[src/rtl/rv32_ifetch_align_pkg.sv]
// Shared types for the RV32 fetch/align stage: FSM states, buffer layouts,
// the canonical NOP and the RVC parcel test.
package rv32_pkg;

    typedef enum logic [1:0] {
        IDLE    = 2'd0,
        WAIT    = 2'd1,
        DISCARD = 2'd2
    } fetch_state_e;

    localparam logic [31:0] RV32_NOP = 32'h00000013;

    // Last fetched word; tag is the word address pc[31:2].
    typedef struct packed {
        logic [31:0] data;
        logic [29:0] tag;
        logic        v;
        logic        err;
    } word_buf_t;

    // Low half of a straddling 32-bit instruction; tag is the halfword address pc[31:1].
    typedef struct packed {
        logic [15:0] data;
        logic [30:0] tag;
        logic        v;
        logic        err;
    } spill_buf_t;

    // A 16-bit parcel is compressed unless its two low bits are both set.
    function automatic logic is_rvc(input logic [15:0] parcel);
        return parcel[1:0] != 2'b11;
    endfunction

endpackage

[src/rtl/rv32_ifetch_align_if.sv]
// Instruction-memory read bus: one outstanding request, completed by ack.
interface rv32_ifetch_align_if;
    logic        imem_req;
    logic [31:0] imem_addr;
    logic        imem_ack;
    logic [31:0] imem_rdata;
    logic        imem_err;

    // Fetch stage side
    modport master (output imem_req, imem_addr, input imem_ack, imem_rdata, imem_err);
    // Memory side
    modport slave  (input imem_req, imem_addr, output imem_ack, imem_rdata, imem_err);
endinterface

[src/rtl/rv32_ifetch_align.sv]
// Fetch/align stage: keeps the last fetched word plus one spill parcel and
// assembles 16/32-bit instructions at any halfword pc, combinationally on a
// buffer hit. Misses issue a single word-aligned read through a 3-state FSM.
module rv32_ifetch_align
    import rv32_pkg::*;
#(
    parameter bit          ENABLE_C  = 1'b1,
    parameter logic [31:0] NOP_INSTR = RV32_NOP
) (
    input  logic                       clk,
    input  logic                       reset_n,
    input  logic [31:0]                pc,
    input  logic                       flush,
    rv32_ifetch_align_if.master        imem,
    output logic                       instr_valid,
    input  logic                       instr_ready,
    output logic [31:0]                instr,
    output logic                       is_compressed,
    output logic                       fetch_fault,
    output logic                       pc_stall
);

    fetch_state_e r_state, w_state_nxt;
    word_buf_t    r_word;
    spill_buf_t   r_spill;
    logic [31:0]  r_addr;

    logic [29:0]  w_cur_wtag, w_nxt_wtag, w_need_wtag;
    logic         w_word_hit_cur, w_word_hit_nxt, w_spill_hit;
    logic [15:0]  w_lo, w_hi;
    logic         w_miss, w_spill_fill, w_issue, w_fill;

    assign w_cur_wtag     = pc[31:2];
    assign w_nxt_wtag     = pc[31:2] + 30'd1;   // wraps from the top word to word 0
    assign w_word_hit_cur = r_word.v && (r_word.tag == w_cur_wtag);
    assign w_word_hit_nxt = r_word.v && (r_word.tag == w_nxt_wtag);
    assign w_spill_hit    = r_spill.v && (r_spill.tag == pc[31:1]);
    assign w_lo           = r_word.data[15:0];
    assign w_hi           = r_word.data[31:16];

    // Instruction assembly from pc and the buffers; also decides which word a miss needs
    always_comb begin
        instr_valid   = 1'b0;
        instr         = NOP_INSTR;
        is_compressed = 1'b0;
        fetch_fault   = 1'b0;
        w_miss        = 1'b0;
        w_need_wtag   = w_cur_wtag;
        w_spill_fill  = 1'b0;
        if (pc[0] || (!ENABLE_C && pc[1])) begin
            // unreachable alignment: fault without touching the bus
            instr_valid = 1'b1;
            fetch_fault = 1'b1;
        end else if (!pc[1]) begin
            if (w_word_hit_cur) begin
                instr_valid = 1'b1;
                if (r_word.err) begin
                    fetch_fault = 1'b1;
                end else if (ENABLE_C && is_rvc(w_lo)) begin
                    instr         = {16'h0, w_lo};
                    is_compressed = 1'b1;
                end else begin
                    instr = r_word.data;
                end
            end else begin
                w_miss = 1'b1;
            end
        end else begin
            if (w_word_hit_cur && (r_word.err || is_rvc(w_hi))) begin
                instr_valid = 1'b1;
                if (r_word.err) begin
                    fetch_fault = 1'b1;
                end else begin
                    instr         = {16'h0, w_hi};
                    is_compressed = 1'b1;
                end
            end else if (w_spill_hit) begin
                // straddle: low parcel in spill, high parcel in the following word
                if (w_word_hit_nxt) begin
                    instr_valid = 1'b1;
                    if (r_spill.err || r_word.err)
                        fetch_fault = 1'b1;
                    else
                        instr = {w_lo, r_spill.data};
                end else begin
                    w_miss      = 1'b1;
                    w_need_wtag = w_nxt_wtag;
                end
            end else if (w_word_hit_cur) begin
                // park the upper parcel before the word buffer is overwritten
                w_spill_fill = 1'b1;
                w_miss       = 1'b1;
                w_need_wtag  = w_nxt_wtag;
            end else begin
                w_miss = 1'b1;
            end
        end
    end

    assign pc_stall = !(instr_valid && instr_ready);

    // FSM state register
    always_ff @(posedge clk or negedge reset_n) begin
        if (!reset_n) r_state <= IDLE;
        else          r_state <= w_state_nxt;
    end

    // FSM next state: a flush while waiting turns the pending read into a discard
    always_comb begin
        w_state_nxt = r_state;
        case (r_state)
            IDLE:    if (w_miss && !flush) w_state_nxt = WAIT;
            WAIT:    if (imem.imem_ack)    w_state_nxt = IDLE;
                     else if (flush)       w_state_nxt = DISCARD;
            DISCARD: if (imem.imem_ack)    w_state_nxt = IDLE;
            default:                       w_state_nxt = IDLE;
        endcase
    end

    // FSM outputs: request tracks the non-idle states, data is kept only from a live WAIT
    always_comb begin
        w_issue = (r_state == IDLE) && w_miss && !flush;
        w_fill  = (r_state == WAIT) && imem.imem_ack && !flush;
    end

    assign imem.imem_req  = (r_state != IDLE);
    assign imem.imem_addr = r_addr;

    // Request address: captured when a read is issued, held until the next issue
    always_ff @(posedge clk or negedge reset_n) begin
        if (!reset_n)     r_addr <= '0;
        else if (w_issue) r_addr <= {w_need_wtag, 2'b00};
    end

    // Word buffer: filled on a live ack, invalidated by flush
    always_ff @(posedge clk or negedge reset_n) begin
        if (!reset_n)
            r_word <= '0;
        else if (flush)
            r_word.v <= 1'b0;
        else if (w_fill)
            r_word <= '{data: imem.imem_rdata, tag: r_addr[31:2], v: 1'b1, err: imem.imem_err};
    end

    // Spill buffer: holds the low half of a straddling instruction
    always_ff @(posedge clk or negedge reset_n) begin
        if (!reset_n)
            r_spill <= '0;
        else if (flush)
            r_spill.v <= 1'b0;
        else if (w_spill_fill)
            r_spill <= '{data: w_hi, tag: pc[31:1], v: 1'b1, err: r_word.err};
    end

endmodule
[src/flat_wrapper.sv]
// flat-port wrapper written by rule: the top's interface ports become plain ports
module rv32_ifetch_align_flat import rv32_pkg::*;
#(
    parameter bit          ENABLE_C  = 1'b1,
    parameter logic [31:0] NOP_INSTR = RV32_NOP
)
  (clk, reset_n, pc, flush, instr_valid, instr_ready, instr, is_compressed, fetch_fault, pc_stall, imem_imem_req, imem_imem_addr, imem_imem_ack, imem_imem_rdata, imem_imem_err);
  rv32_ifetch_align_if imem_i ();
  input  logic clk;
  input  logic reset_n;
  input  logic [31:0] pc;
  input  logic flush;
  output logic instr_valid;
  input  logic instr_ready;
  output logic [31:0] instr;
  output logic is_compressed;
  output logic fetch_fault;
  output logic pc_stall;
  output wire logic [$bits(imem_i.imem_req)-1:0] imem_imem_req;
  output wire logic [$bits(imem_i.imem_addr)-1:0] imem_imem_addr;
  input wire logic [$bits(imem_i.imem_ack)-1:0] imem_imem_ack;
  input wire logic [$bits(imem_i.imem_rdata)-1:0] imem_imem_rdata;
  input wire logic [$bits(imem_i.imem_err)-1:0] imem_imem_err;
  assign imem_imem_req = imem_i.imem_req;
  assign imem_imem_addr = imem_i.imem_addr;
  assign imem_i.imem_ack = imem_imem_ack;
  assign imem_i.imem_rdata = imem_imem_rdata;
  assign imem_i.imem_err = imem_imem_err;
  rv32_ifetch_align #(.ENABLE_C(ENABLE_C), .NOP_INSTR(NOP_INSTR)) u_core (.clk(clk), .reset_n(reset_n), .pc(pc), .flush(flush), .imem(imem_i), .instr_valid(instr_valid), .instr_ready(instr_ready), .instr(instr), .is_compressed(is_compressed), .fetch_fault(fetch_fault), .pc_stall(pc_stall));
endmodule
[config.mk]
export PLATFORM = asap7
export DESIGN_NAME = rv32_ifetch_align_flat
export DESIGN_NICKNAME = d
export VERILOG_FILES = /design/src/rtl/rv32_ifetch_align_pkg.sv /design/src/rtl/rv32_ifetch_align_if.sv /design/src/rtl/rv32_ifetch_align.sv /design/src/flat_wrapper.sv
export SDC_FILE = /design/constraint.sdc
export NUM_CORES = 1
export LEC_CHECK = 0
export ABC_AREA = 1
export BUFFER_PORTS_ARGS = -buffer_cell BUFx2_ASAP7_75t_R
export CAP_MARGIN = 15
export CORE_UTILIZATION = 50
export CORNER = BC
export DETAILED_ROUTE_END_ITERATION = 6
export GPL_TIMING_DRIVEN = 0
export PLACE_DENSITY = 0.82
export RECOVER_POWER = 100
export SYNTH_ARGS = -nofsm -noshare
export SYNTH_HDL_FRONTEND = slang
export SYNTH_SLANG_ARGS = --single-unit
[constraint.sdc]
# times in ps, capacitances in fF
create_clock -name clk -period 360 [get_ports clk]
set_input_delay 18 -clock clk [delete_from_list [all_inputs] [get_ports clk]]
set_output_delay 18 -clock clk [all_outputs]
set_load 2 [all_outputs]
---- Word level (Yosys, flattened, before mapping) ----
Index checks and enable logic that the tools add are counted.
operators by class
  add/subtract/negate cells ............... 1
  eq/ne operators ......................... 10
  muxes and demuxes ....................... 56
  bitwise logic cells ..................... 1
  reductions and logical operators ........ 21
operators by type and width
  operator                                                                 number
  32-bit two-way mux                                                       9
  30-bit two-way mux                                                       6
  30-bit == test                                                           2
  1-bit two-way mux                                                        33
  31-bit == test                                                           1
  30-bit by 1-bit adder with 30-bit output, second input constant          1
  16-bit two-way mux                                                       1
  2-bit two-way mux                                                        6
  1-bit logical AND                                                        10
  2-bit inequality test, second input constant                             3
  2-bit one-hot mux with 3 select lines                                    1
  2-bit nonzero test                                                       3
  2-bit AND reduction                                                      2
  3-bit inequality test, second input constant                             1
  3-bit AND reduction                                                      1
  2-bit by 1-bit == test with 1-bit output, second input constant          1
  2-bit == test, second input constant                                     1
  1-bit logical NOT                                                        2
  2-bit logical NOT                                                        1
  1-bit logical OR                                                         2
  2-bit by 1-bit inequality test with 1-bit output, second input constant  1
  1-bit inverter                                                           1
storage, ports and cells
  bits in registers ....................... 145
  input bits .............................. 70
  word-level logic and storage cells ...... 99

---- Depth between registers and ports, before layout ----
Gate-level depths: netlist of the first run.
  word-level depth ........................ 11
  depth in mapped cells ................... 20
  mapped depth without buffers ............ 17

---- Least setup slack after synthesis of the first run ----
OpenSTA, ideal clock, no wires.
  kind .................................... input to output
  start point ............................. in pc[10]
  end point ............................... out instr[10]
  arrival ................................. 304.3 ps
  required time ........................... 342.0 ps
  path slack .............................. 37.7 ps
  cell stages on the path ................. 16
  cells stage by stage .................... BUFx2 -> NAND2x2 -> NOR2x1 -> NAND2x1 -> NOR2x2 -> XOR2x2 -> XOR2x2 -> NOR2x1 -> NAND2x1 -> NOR2x1 -> NAND2x2 -> NOR2x1 -> NAND2x2 -> BUFx3 -> NOR2x1 -> OA21x2
between the ends
  word-level cells in the longest chain between the ends .. 8
ends and longest elaborated chain
  item                                      line                     RTL
  start, declared                           flat_wrapper.sv:11       input logic [31:0] pc;
  30-bit by 1-bit adder with 30-bit output  rv32_ifetch_align.sv:34  assign w_nxt_wtag = pc[31:2] + 30'd1;
  30-bit == test                            rv32_ifetch_align.sv:36  assign w_word_hit_nxt = r_word.v && (r_word.tag == w_nxt_wtag);
  1-bit logical AND                         rv32_ifetch_align.sv:36
  32-bit two-way mux                        rv32_ifetch_align.sv:79  if (w_word_hit_nxt) begin
  32-bit two-way mux                        rv32_ifetch_align.sv:77  end else if (w_spill_hit) begin
  32-bit two-way mux                        rv32_ifetch_align.sv:69  if (w_word_hit_cur && (r_word.err || is_rvc(w_hi))) begin
  32-bit two-way mux *                      rv32_ifetch_align.sv:54  end else if (!pc[1]) begin
  32-bit two-way mux *                      rv32_ifetch_align.sv:50  if (pc[0] || (!ENABLE_C && pc[1])) begin
  end, declared                             flat_wrapper.sv:15       output logic [31:0] instr;
Mark *: on every way between the ends. The rest lies on a longest branch, timed or not.

---- Worst setup path in the final report of the first run ----
  start point ............................. reg u_core.r_spill[27] in the netlist's numbering
  end point ............................... out instr[16]
between the ends
  word-level cells in the longest chain between the ends .. 6
ends and longest elaborated chain
  item                    line                      RTL
  start, declared         rv32_ifetch_align.sv:25   spill_buf_t r_spill;
  start signal, assigned  rv32_ifetch_align.sv:152  r_spill <= '{data: w_hi, tag: pc[31:1], v: 1'b1, err: r_word.err};
  31-bit == test          rv32_ifetch_align.sv:37   assign w_spill_hit = r_spill.v && (r_spill.tag == pc[31:1]);
  1-bit logical AND       rv32_ifetch_align.sv:37
  32-bit two-way mux      rv32_ifetch_align.sv:77
  32-bit two-way mux      rv32_ifetch_align.sv:69
  32-bit two-way mux      rv32_ifetch_align.sv:54
  32-bit two-way mux      rv32_ifetch_align.sv:50
No other way between the ends.

==> impl_metrics.ini, run 1 <==
[synth]
synth_cell_type_count = 39
ys_warn_count = 1
ys_seq_elements = 145
syn_inst = 1519
ys_seq_area_share_pct = 30.0
async_flop_share_pct = 100
synth_area_um2 = 183
synth-main-ff-cell = DFFASRHQNx1
syn_avg_cell_area_um2 = 0.121

[cts]
cts.sink_count = 145
clock_latency_ps = 67
htree_levels = 4
ctsRootBufferMaster = BUFx4
cts_made_buffers = 17
cts_buffer_depth = 2
cts_tree = done
path_clk_slew_ps = 17

[floorplan]
core_area_um2 = 360
die_h_um = 21.1
pin_count = 139
initial_utilization_pct = 50.8
die_area_um2 = 447
die_w_um = 21.1
rows = 70

[sta]
worst_pin_slew_ps = 215
relSlewSlack_pct = 32.8
layout_worst_path_cycle_share_pct = 102
hold_viol = 0
fin_ws_ps = -6.76
skew_ps = 5.45
setup_viol = 38
final_max_slew_viol_count = 0
max_freq_ghz = 2.73
fin_hold_ws_ps = 1.16
rsz0062_at_grt = true
min_period_ps = 367
finalSetupTns_ps = -165

[setup_path]
path_max_fanout = 6
timing.rr.start = u_core.r_spill[27]$_DFFE_PN0P_
path_buf_inv = 2
cp_slowest_cell = DFFASRHQNx1
crit_top_cell = NOR2x1
critPathKind = reg -> out
cp-startpoint = u_core.r_spill[27]$_DFFE_PN0P_
arrival_ps = 349
crit_path_start_kind = flop
critical-path-top-delay-family = simple AND/OR/NAND/NOR gates
cp_data_required_time_ps = 342
cp_cell_sequence = NAND2x1 > OAI21x1 > NOR2x1 > NAND2x1 > NOR2x1 > NAND2x1 > NOR2x1 > NAND3x1 > NOR2x1 > NAND3x2 > NOR2x2 > NAND2x2 > INVx2 > AO21x1 > AND2x2 > BUFx2
crit_path_max_incr_delay_ps = 56
endpoint_kind = primary output

[global_route]
grt.total_usage_pct = 13.6
grt_pass1_vias = 14000
use_m4_pct = 3.85
grt_max_degree = 55
gr-max-usage-layer = M2
gr-total-overflow = 0
use_m2_pct = 31.4
grt_pass1_wl_mm = 7.67
use_m3_pct = 28.0

[power]
p_leak_nw = 130
p_per_area_nw_per_um2 = 11700
power_mw = 2.67
max-vdd-ir-drop_mv = 4.48

[hold_path]
hp-start = pc[21]
min_path_type = in -> reg

[status]
violations = negative setup slack
status = complete, but fails checks

[placement]
dpl.hpwl_mm = 3.75
portBuffers = 111
place_congestion = 0.684

[layout]
area_growth_pct = 24.9
final_common_cell = BUFx2
final_nets = 2103
layout_common_cells = BUFx2, NOR2x1, NAND2x1
drive_above_1_share_pct = 32.4
antenna_cells = 0

[route]
ant_nets = 0
viasPerCell = 7.08
drc = 0
routed_wl_mm = 5.11
num_vias = 15500
first_iter_violations = 324
dr.pass1.iters = 6
wire_per_inst_um = 2.34

[flow_run]
max-cap-violations = 0
-- final timing paths --
path                                                          to  cells after the start  slack, ps
setup / recovery                                       instr[16]                     16         -7
hold / removal                    u_core.r_spill[22]$_DFFE_PN0P_                      4          1
setup reg to reg           u_core.imem.imem_addr[21]$_DFFE_PN0P_                     19         -6
hold reg to reg                   u_core.r_spill[33]$_DFFE_PN0P_                      1         39
max in group asynchronous          u_core.r_word[26]$_DFFE_PN0P_                      7        252
min in group asynchronous          u_core.r_spill[8]$_DFFE_PN0P_                      6         30
-- routing by layer --
| metal | share of wire, % | wire (µm) | up-vias |
|---|---|---|---|
| M7 | 0.059 | 3 | - |
| M1 | - | - | 5655 |
| M4 | 15 | 746 | 132 |
| M2 | 33 | 1710 | 8353 |
| M5 | 2.7 | 139 | 2 |
| M6 | 0 | 0 | 2 |
| M3 | 49 | 2520 | 1341 |
-- Yosys cell counts (2+ instances only) --
master	n	area (µm²)
OR4x1	5	0.510
NOR2x1	296	25.9
NAND2x2	11	1.60
BUFx3	12	1.05
OAI22x1	4	0.583
INVx2	2	0.117
NAND2x1	245	21.4
NOR2x2	7	1.02
BUFx2	64	4.67
AND3x1	28	2.45
XOR2x2	61	9.78
AO21x1	134	11.7
NAND3x1	35	5.61
BUFx6f	2	0.292
AND2x2	44	3.85
NOR3x1	13	2.08
OA21x2	21	2.14
INVx1	190	8.31
AOI21x1	40	4.67
OAI21x1	75	8.75
BUFx4f	2	0.233
AND4x1	18	1.84
DFFASRHQNx1	145	55.0
XNOR2x2	23	3.69
AOI22x1	3	0.437
AND5x1	6	0.700
OR5x1	3	0.350
OR2x2	4	0.350
NOR3x2	2	0.583
BUFx12f	2	0.525
AO32x1	13	1.52
NAND3x2	2	0.583
-- report_power, final --
group | switching (mW) | internal (mW) | total, mW
sequential | 0.108 | 0.686 | 0.795
clock | 0.320 | 0.305 | 0.625
combinational | 0.682 | 0.565 | 1.25
-- layout make-up --
cell class              count  area [µm²]
fillers                  1735         132
multi-input cells        1098         113
flip-flops and latches    145        55.0
repair buffers            351        26.8
inverters                 192        8.54
plain buffers              81        6.91
tie cells                 147        6.43
well taps                 140        4.08
clock inverters            15        4.04
clock buffers              17        3.37
-- timing repair --
item	in CTS	in global routing
hold buffers	184	1
setup endpoints to repair	34	40
resized for setup	34	22
pin swaps	12	12
gates cloned	1	3
setup buffers	26	23
hold endpoints to repair	117	1
-- tightest hold or removal path, cell delays in order --
cell and delay (ps):
BUFx2 18, INVx1 18, NOR2x1 11, AO21x1 14
-- sequential cells by signal, indices dropped and copies added, names as in the netlist --
signal,flops
u_core.imem.imem_addr,30
u_core.r_word,64
u_core.r_spill,49
u_core.r_state,2
-- through the flow --
step	std cells	setup WS, ps	cell area (µm²)	util, %
6_report	2186	-6.76	229	63.4
5_1_grt	2186	-16.2	229	63.4
4_1_cts	2159	-7.22	226	62.8
3_5_place_dp	1917	-16.5	202	56.1
3_3_place_gp	1915	-11.4	202	55.9
2_1_floorplan	1664	37.7	189	-
-- kinds of logic (layout without fill, tap and decap cells) --
| family | after synthesis | count (layout) | synth area share (%) |
|---|---|---|---|
| AOI/OAI and AO/OA | 294 | 294 | 16.6 |
| xor gates and xnor gates | 84 | 84 | 7.36 |
| other | 2 | 147 | 0.0478 |
| and+or+nand+nor | 720 | 720 | 37.7 |
| DFF | 145 | 145 | 30.0 |
| buffers and inverters | 274 | 656 | 8.30 |
(Power assumes the default switching activity.)
==> inputs of run 2 (changes only) <==
- CTS_BUF_LIST: unset -> BUFx16f_ASAP7_75t_R
==> run 2 against run 1 <==
Effect of this change:
- the flow now finishes without violations
- critical path depth grew 2
- clock skew rose by 0.56 ps
- power is 4.2% higher
- utilization shrank 1.6 points
- worst hold slack gained 2.8 ps
- final cell count fell by 4.8%
- count of clock-buffer cells in the layout did not move
- global-route usage shrank 0.70 points
- sequential power barely moved
- combinational power shrank 7%
==> impl_metrics.ini, run 2 (synthesis results as in run 1) <==
[power]
p_seq_share_pct = 28.7
power_mw = 2.78
p_per_area_nw_per_um2 = 12500
max-vdd-ir-drop_mv = 5.75
pwr-share-clk_pct = 29.6
switching_share_pct = 40.1
pwr-share-comb_pct = 41.7
power.switching_mw = 1.11
p_int_mw = 1.67
p_leak_nw = 128

[placement]
portBuffers = 111
place_congestion = 0.684
placed_cells = 1917
dp_slack_ps = -16.5
dpl.hpwl_mm = 3.75

[global_route]
use_m4_pct = 3.80
grt_max_degree = 55
gr-total-overflow = 0
use_m3_pct = 25.9
grt_pass1_wl_mm = 7.27
gr-max-usage-layer = M2
grt_pass1_vias = 13300
grt.total_usage_pct = 12.9
use_m2_pct = 30.5

[layout]
final_common_cell = NOR2x1
area_growth_pct = 21.7
instances_no_fill = 2080
antenna_cells = 0
final_nets = 1997
fill_cells = 1794
drive_above_1_share_pct = 28.5
largest_register = u_core.r_word
layout_common_cells = NOR2x1, BUFx2, NAND2x1
largest_reg_flops = 64

[flow_run]
max-cap-violations = 0

[cts]
path_clk_slew_ps = 10
cts.sink_count = 145
clock_latency_ps = 51
ctsRootBufferMaster = BUFx16f
htree_levels = 4
cts_tree = done
cts_made_buffers = 17
cts_buffer_depth = 2

[sta]
skew_ps = 6.01
fin_ws_ps = 3.75
max_freq_ghz = 2.81
hold_viol = 0
rsz0062_at_grt = true
layout_worst_path_cycle_share_pct = 99.0
relSlewSlack_pct = 31.5
worst_pin_slew_ps = 219
fin_hold_ws_ps = 3.99
finalSetupTns_ps = 0
setup_viol = 0
final_max_slew_viol_count = 0
min_period_ps = 356

[hold_path]
min_path_type = in -> reg

[floorplan]
die_h_um = 21.1
core_area_um2 = 360
die_area_um2 = 447
die_w_um = 21.1
rows = 70
pin_count = 139
initial_utilization_pct = 50.8

[setup_path]
cp_slowest_cell = BUFx2
crit_top_cell = NOR2x1
critical-path-top-delay-family = simple AND/OR/NAND/NOR gates
crit_path_max_incr_delay_ps = 27
arrival_ps = 338
path_max_fanout = 10
critPathKind = in -> out
cp_cell_sequence = BUFx2 > BUFx2 > NAND2x1 > NOR2x1 > AND2x2 > NAND2x1 > NOR2x1 > INVx1 > AOI21x1 > NOR2x1 > NOR3x1 > NAND2x2 > NOR2x2 > NAND2x2 > BUFx6f > NOR2x1 > OA21x2 > BUFx3
endpoint_kind = primary output
cp_data_required_time_ps = 342
path_buf_inv = 5
crit_path_start_kind = input pin

[route]
drc = 0
num_vias = 14900
ant_nets = 0
dr.pass1.iters = 4
routed_wl_mm = 4.83
first_iter_violations = 402
viasPerCell = 7.17
wire_per_inst_um = 2.32

[status]
status = completed
[run 2: cell count changes in the layout (fill, tap and decap cells not counted), moves of 2 or more]
cell / delta
BUFx6f: -2
NAND2x2: +3
INVx1: +5
INVx2: -6
NAND2x1: -3
BUFx2: -104
BUFx10: -16
BUFx16f: +17
[run 2: through the flow]
| stage | util, % | cell area, µm² |
|---|---|---|
| after global placement | 55.9 | 202 |
| after CTS | 61.1 | 220 |
| final | 61.9 | 223 |
| after detailed placement | 56.1 | 202 |
| after global routing | 61.9 | 223 |
| after floorplan | - | 189 |
[run 2: tightest hold or removal path: cells and delay by family]
family,cells,cell delay [ps]
simple gates,1,13
compound gates,1,15
buf+inv,2,17
[run 2: power by group through the flow]
stage | clock network [mW] | registers (mW) | logic (mW)
global placement | 0 | 0.813 | 1.05
global route | 0.851 | 0.803 | 1.20
detailed placement | 0 | 0.809 | 1.06
CTS | 0.829 | 0.800 | 1.11
floorplan | 0 | 0.794 | 0.906
finish | 0.824 | 0.797 | 1.16
[run 2: what timing repair did]
item | 4_1_cts | 5_1_grt
endpoints found under the setup margin | 32 | 31
resized for setup | 12 | 36
pin swaps | 6 | 22
hold endpoints to repair | 95 | 0
hold buffers | 90 | 0
gates cloned | 0 | 1
setup buffers | 15 | 25
[run 2: per-layer routing]
layer / up-vias / share of wire [%] / wire length, µm
M7: - / 0 / 0
M6: 0 / 0.10 / 5
M5: 6 / 2.4 / 118
M4: 121 / 13 / 649
M3: 1225 / 49 / 2360
M2: 8116 / 35 / 1700
M1: 5444 / - / -
[run 2: layout make-up]
class	count	area, µm²	area share (%)
inverter	192	8.49	3.81
tie	147	6.43	2.89
timing repair buffer	244	18.8	8.44
clock buffer	17	5.45	2.45
sequential	145	55.0	24.7
clock inverter	15	4.04	1.81
tap	140	4.08	1.83
buffer	82	6.97	3.13
multi-input combinational	1098	114	51.0
[run 2: worst paths after layout]
kind                                                startpoint                             end  slack [ps]  cells past startpoint
worst max-delay path                                    pc[18]                        instr[6]           4                     18
worst min-delay path                             imem_imem_ack   u_core.r_state[0]$_DFFE_PN0P_           4                      4
worst max register to register   u_core.r_word[19]$_DFFE_PN0P_   u_core.r_spill[6]$_DFFE_PN0P_          10                     13
worst min register to register  u_core.r_spill[33]$_DFFE_PN0P_  u_core.r_spill[33]$_DFFE_PN0P_          39                      1
max in group asynchronous                              reset_n   u_core.r_word[45]$_DFFE_PN0P_         234                      5
min in group asynchronous                              reset_n   u_core.r_word[12]$_DFFE_PN0P_          13                      4
==> inputs of run 3 (changes only) <==
- CORE_ASPECT_RATIO: unset -> 2
- MAX_ROUTING_LAYER: unset -> M5
==> run 3 against run 2 <==
Effect of this change:
- global-route usage up 5.8 points
- power down 1.3%
- worst hold slack got worse by 1.2 ps
- sequential power is 0.9% higher
- non-clock buffer count decreased by 19
- the run now ends with negative setup slack unresolved
- count of clock-buffer cells in the layout is the same
- maximum frequency fell by 2.1%
- register-to-register slack got worse by 6 ps
- highest routed layer is now M5
- critical path depth increased by 1
==> impl_metrics.ini, run 3 (synthesis results as in run 1) <==
[sta]
rsz0062_at_grt = true
hold_viol = 0
worst_pin_slew_ps = 220
finalSetupTns_ps = -51.3
setup_viol = 27
fin_hold_ws_ps = 2.77
fin_ws_ps = -4.07
max_freq_ghz = 2.75
skew_ps = 8.85
min_period_ps = 364
layout_worst_path_cycle_share_pct = 101
relSlewSlack_pct = 31.2
final_max_slew_viol_count = 0

[global_route]
grt_max_degree = 54
gr-total-overflow = 0
grt.total_usage_pct = 18.7
grt_pass1_wl_mm = 7.82
grt_pass1_vias = 13900

[layout]
final_nets = 1978
drive_above_1_share_pct = 27.5
antenna_cells = 0
fin_util_pct = 61.2
instances_no_fill = 2119
largest_register = u_core.r_word
largest_reg_flops = 64
area_growth_pct = 20.6
layout_common_cells = NOR2x1, BUFx2, NAND2x1
final_common_cell = NOR2x1
multi_input_area_um2 = 113
fill_cells = 1764
register_area_um2 = 55.0

[route]
wire_per_inst_um = 2.51
route.m4.wl_um = 426
first_iter_violations = 295
num_vias = 14700
drc = 0
routed_wl_mm = 5.32
viasPerCell = 6.92
m2_length_mm = 1.41
route.m3.wl_mm = 2.98
ant_nets = 0
dr.pass1.iters = 5

[setup_path]
crit_path_start_kind = input pin
critPathKind = in -> out
cp_data_required_time_ps = 342
arrival_ps = 346
endpoint_kind = primary output
path_max_fanout = 10

[cts]
htree_levels = 4
cts_tree = done
path_clk_slew_ps = 10
cts_buffer_depth = 2
cts.sink_count = 145
clock_latency_ps = 52
cts_made_buffers = 17
ctsRootBufferMaster = BUFx16f

[floorplan]
die_w_um = 15.5
pin_count = 139
rows = 99
die_area_um2 = 451
initial_utilization_pct = 50.7
die_h_um = 29.1
core_area_um2 = 361

[power]
p_int_mw = 1.63
power.switching_mw = 1.11
max-vdd-ir-drop_mv = 6.14
pwr-share-comb_pct = 42.0
power_mw = 2.74
switching_share_pct = 40.4
p_seq_share_pct = 29.3
p_leak_nw = 124
p_per_area_nw_per_um2 = 12400
pwr-share-clk_pct = 28.7

[placement]
placed_cells = 1975
dpl.hpwl_mm = 4.26
portBuffers = 111
place_congestion = 0.765

[status]
status = complete, but fails checks
violations = negative setup slack

[flow_run]
max-cap-violations = 0

[hold_path]
min_path_type = in -> reg
## run 3: cell count changes in the layout (fill, tap and decap cells not counted), sizes merged
| cell | change |
|---|---|
| BUF | -19 |
| INV | +5 |
| CKINVDC | -5 |
## run 3: path summary, 6_finish.rpt
check | depth (start not counted) | startpoint | slack (ps) | endpoint
setup / recovery | 19 | pc[6] | -4 | instr[19]
hold / removal | 3 | pc[13] | 3 | u_core.r_spill[14]$_DFFE_PN0P_
setup reg to reg | 13 | u_core.r_word[19]$_DFFE_PN0P_ | 3 | u_core.r_spill[6]$_DFFE_PN0P_
hold reg to reg | 1 | u_core.r_spill[33]$_DFFE_PN0P_ | 39 | u_core.r_spill[33]$_DFFE_PN0P_
max in group asynchronous | 6 | reset_n | 166 | u_core.r_word[27]$_DFFE_PN0P_
min in group asynchronous | 5 | reset_n | 11 | u_core.r_spill[15]$_DFFE_PN0P_
## run 3: worst max-delay path, stage by stage
cell and delay [ps]:
BUFx2 13, BUFx3 22, NAND2x1 20, NOR2x1 20
NAND2x1 35, INVx2 13, NOR2x1 17, NAND2x1 19
OAI21x1 10, NOR2x1 12, NAND2x1 12, NOR2x1 16
NAND3x2 17, NOR2x2 14, NAND2x2 18, INVx2 13
AO21x1 18, AND2x2 15, BUFx2 15
## run 3: routing by layer
layer	global-route usage [%]	part of all wire, %
M2	24.1	27
M3	33.9	56
M4	2.50	8.0
M5	9.11	9.4
M6	-	0
M7	-	0
## run 3: repair_timing
action	CTS	global route
resized for setup	14	15
pin swaps	7	6
gates cloned	0	1
hold buffers	92	0
setup buffers	12	7
setup endpoints to repair	33	35
endpoints found under the hold margin	99	0
## run 3: metrics by stage
stage	cell area (µm²)	setup slack, ps
floorplan	189	37.7
global placement	203	-18.0
detailed placement	204	-22.5
CTS	220	-0.621
global route	221	-13.8
finish	221	-4.07
## run 3: layout make-up
class | instances | share of cell area (%)
plain buffers | 82 | 3.11
flip-flops and latches | 145 | 24.9
inverters | 192 | 3.83
clock buffers | 17 | 2.47
tie cells | 147 | 2.91
repair buffers | 225 | 7.63
multi-input cells | 1098 | 51.3
well taps | 198 | 2.61
clock inverters | 15 | 1.25
## run 3: power groups by stage
stage | Combinational, mW | Sequential [mW] | Clock (mW)
final | 1.15 | 0.804 | 0.787
after detailed placement | 1.09 | 0.815 | 0
after global placement | 1.07 | 0.818 | 0
after global routing | 1.19 | 0.809 | 0.811
after floorplan | 0.906 | 0.794 | 0
after CTS | 1.13 | 0.802 | 0.793
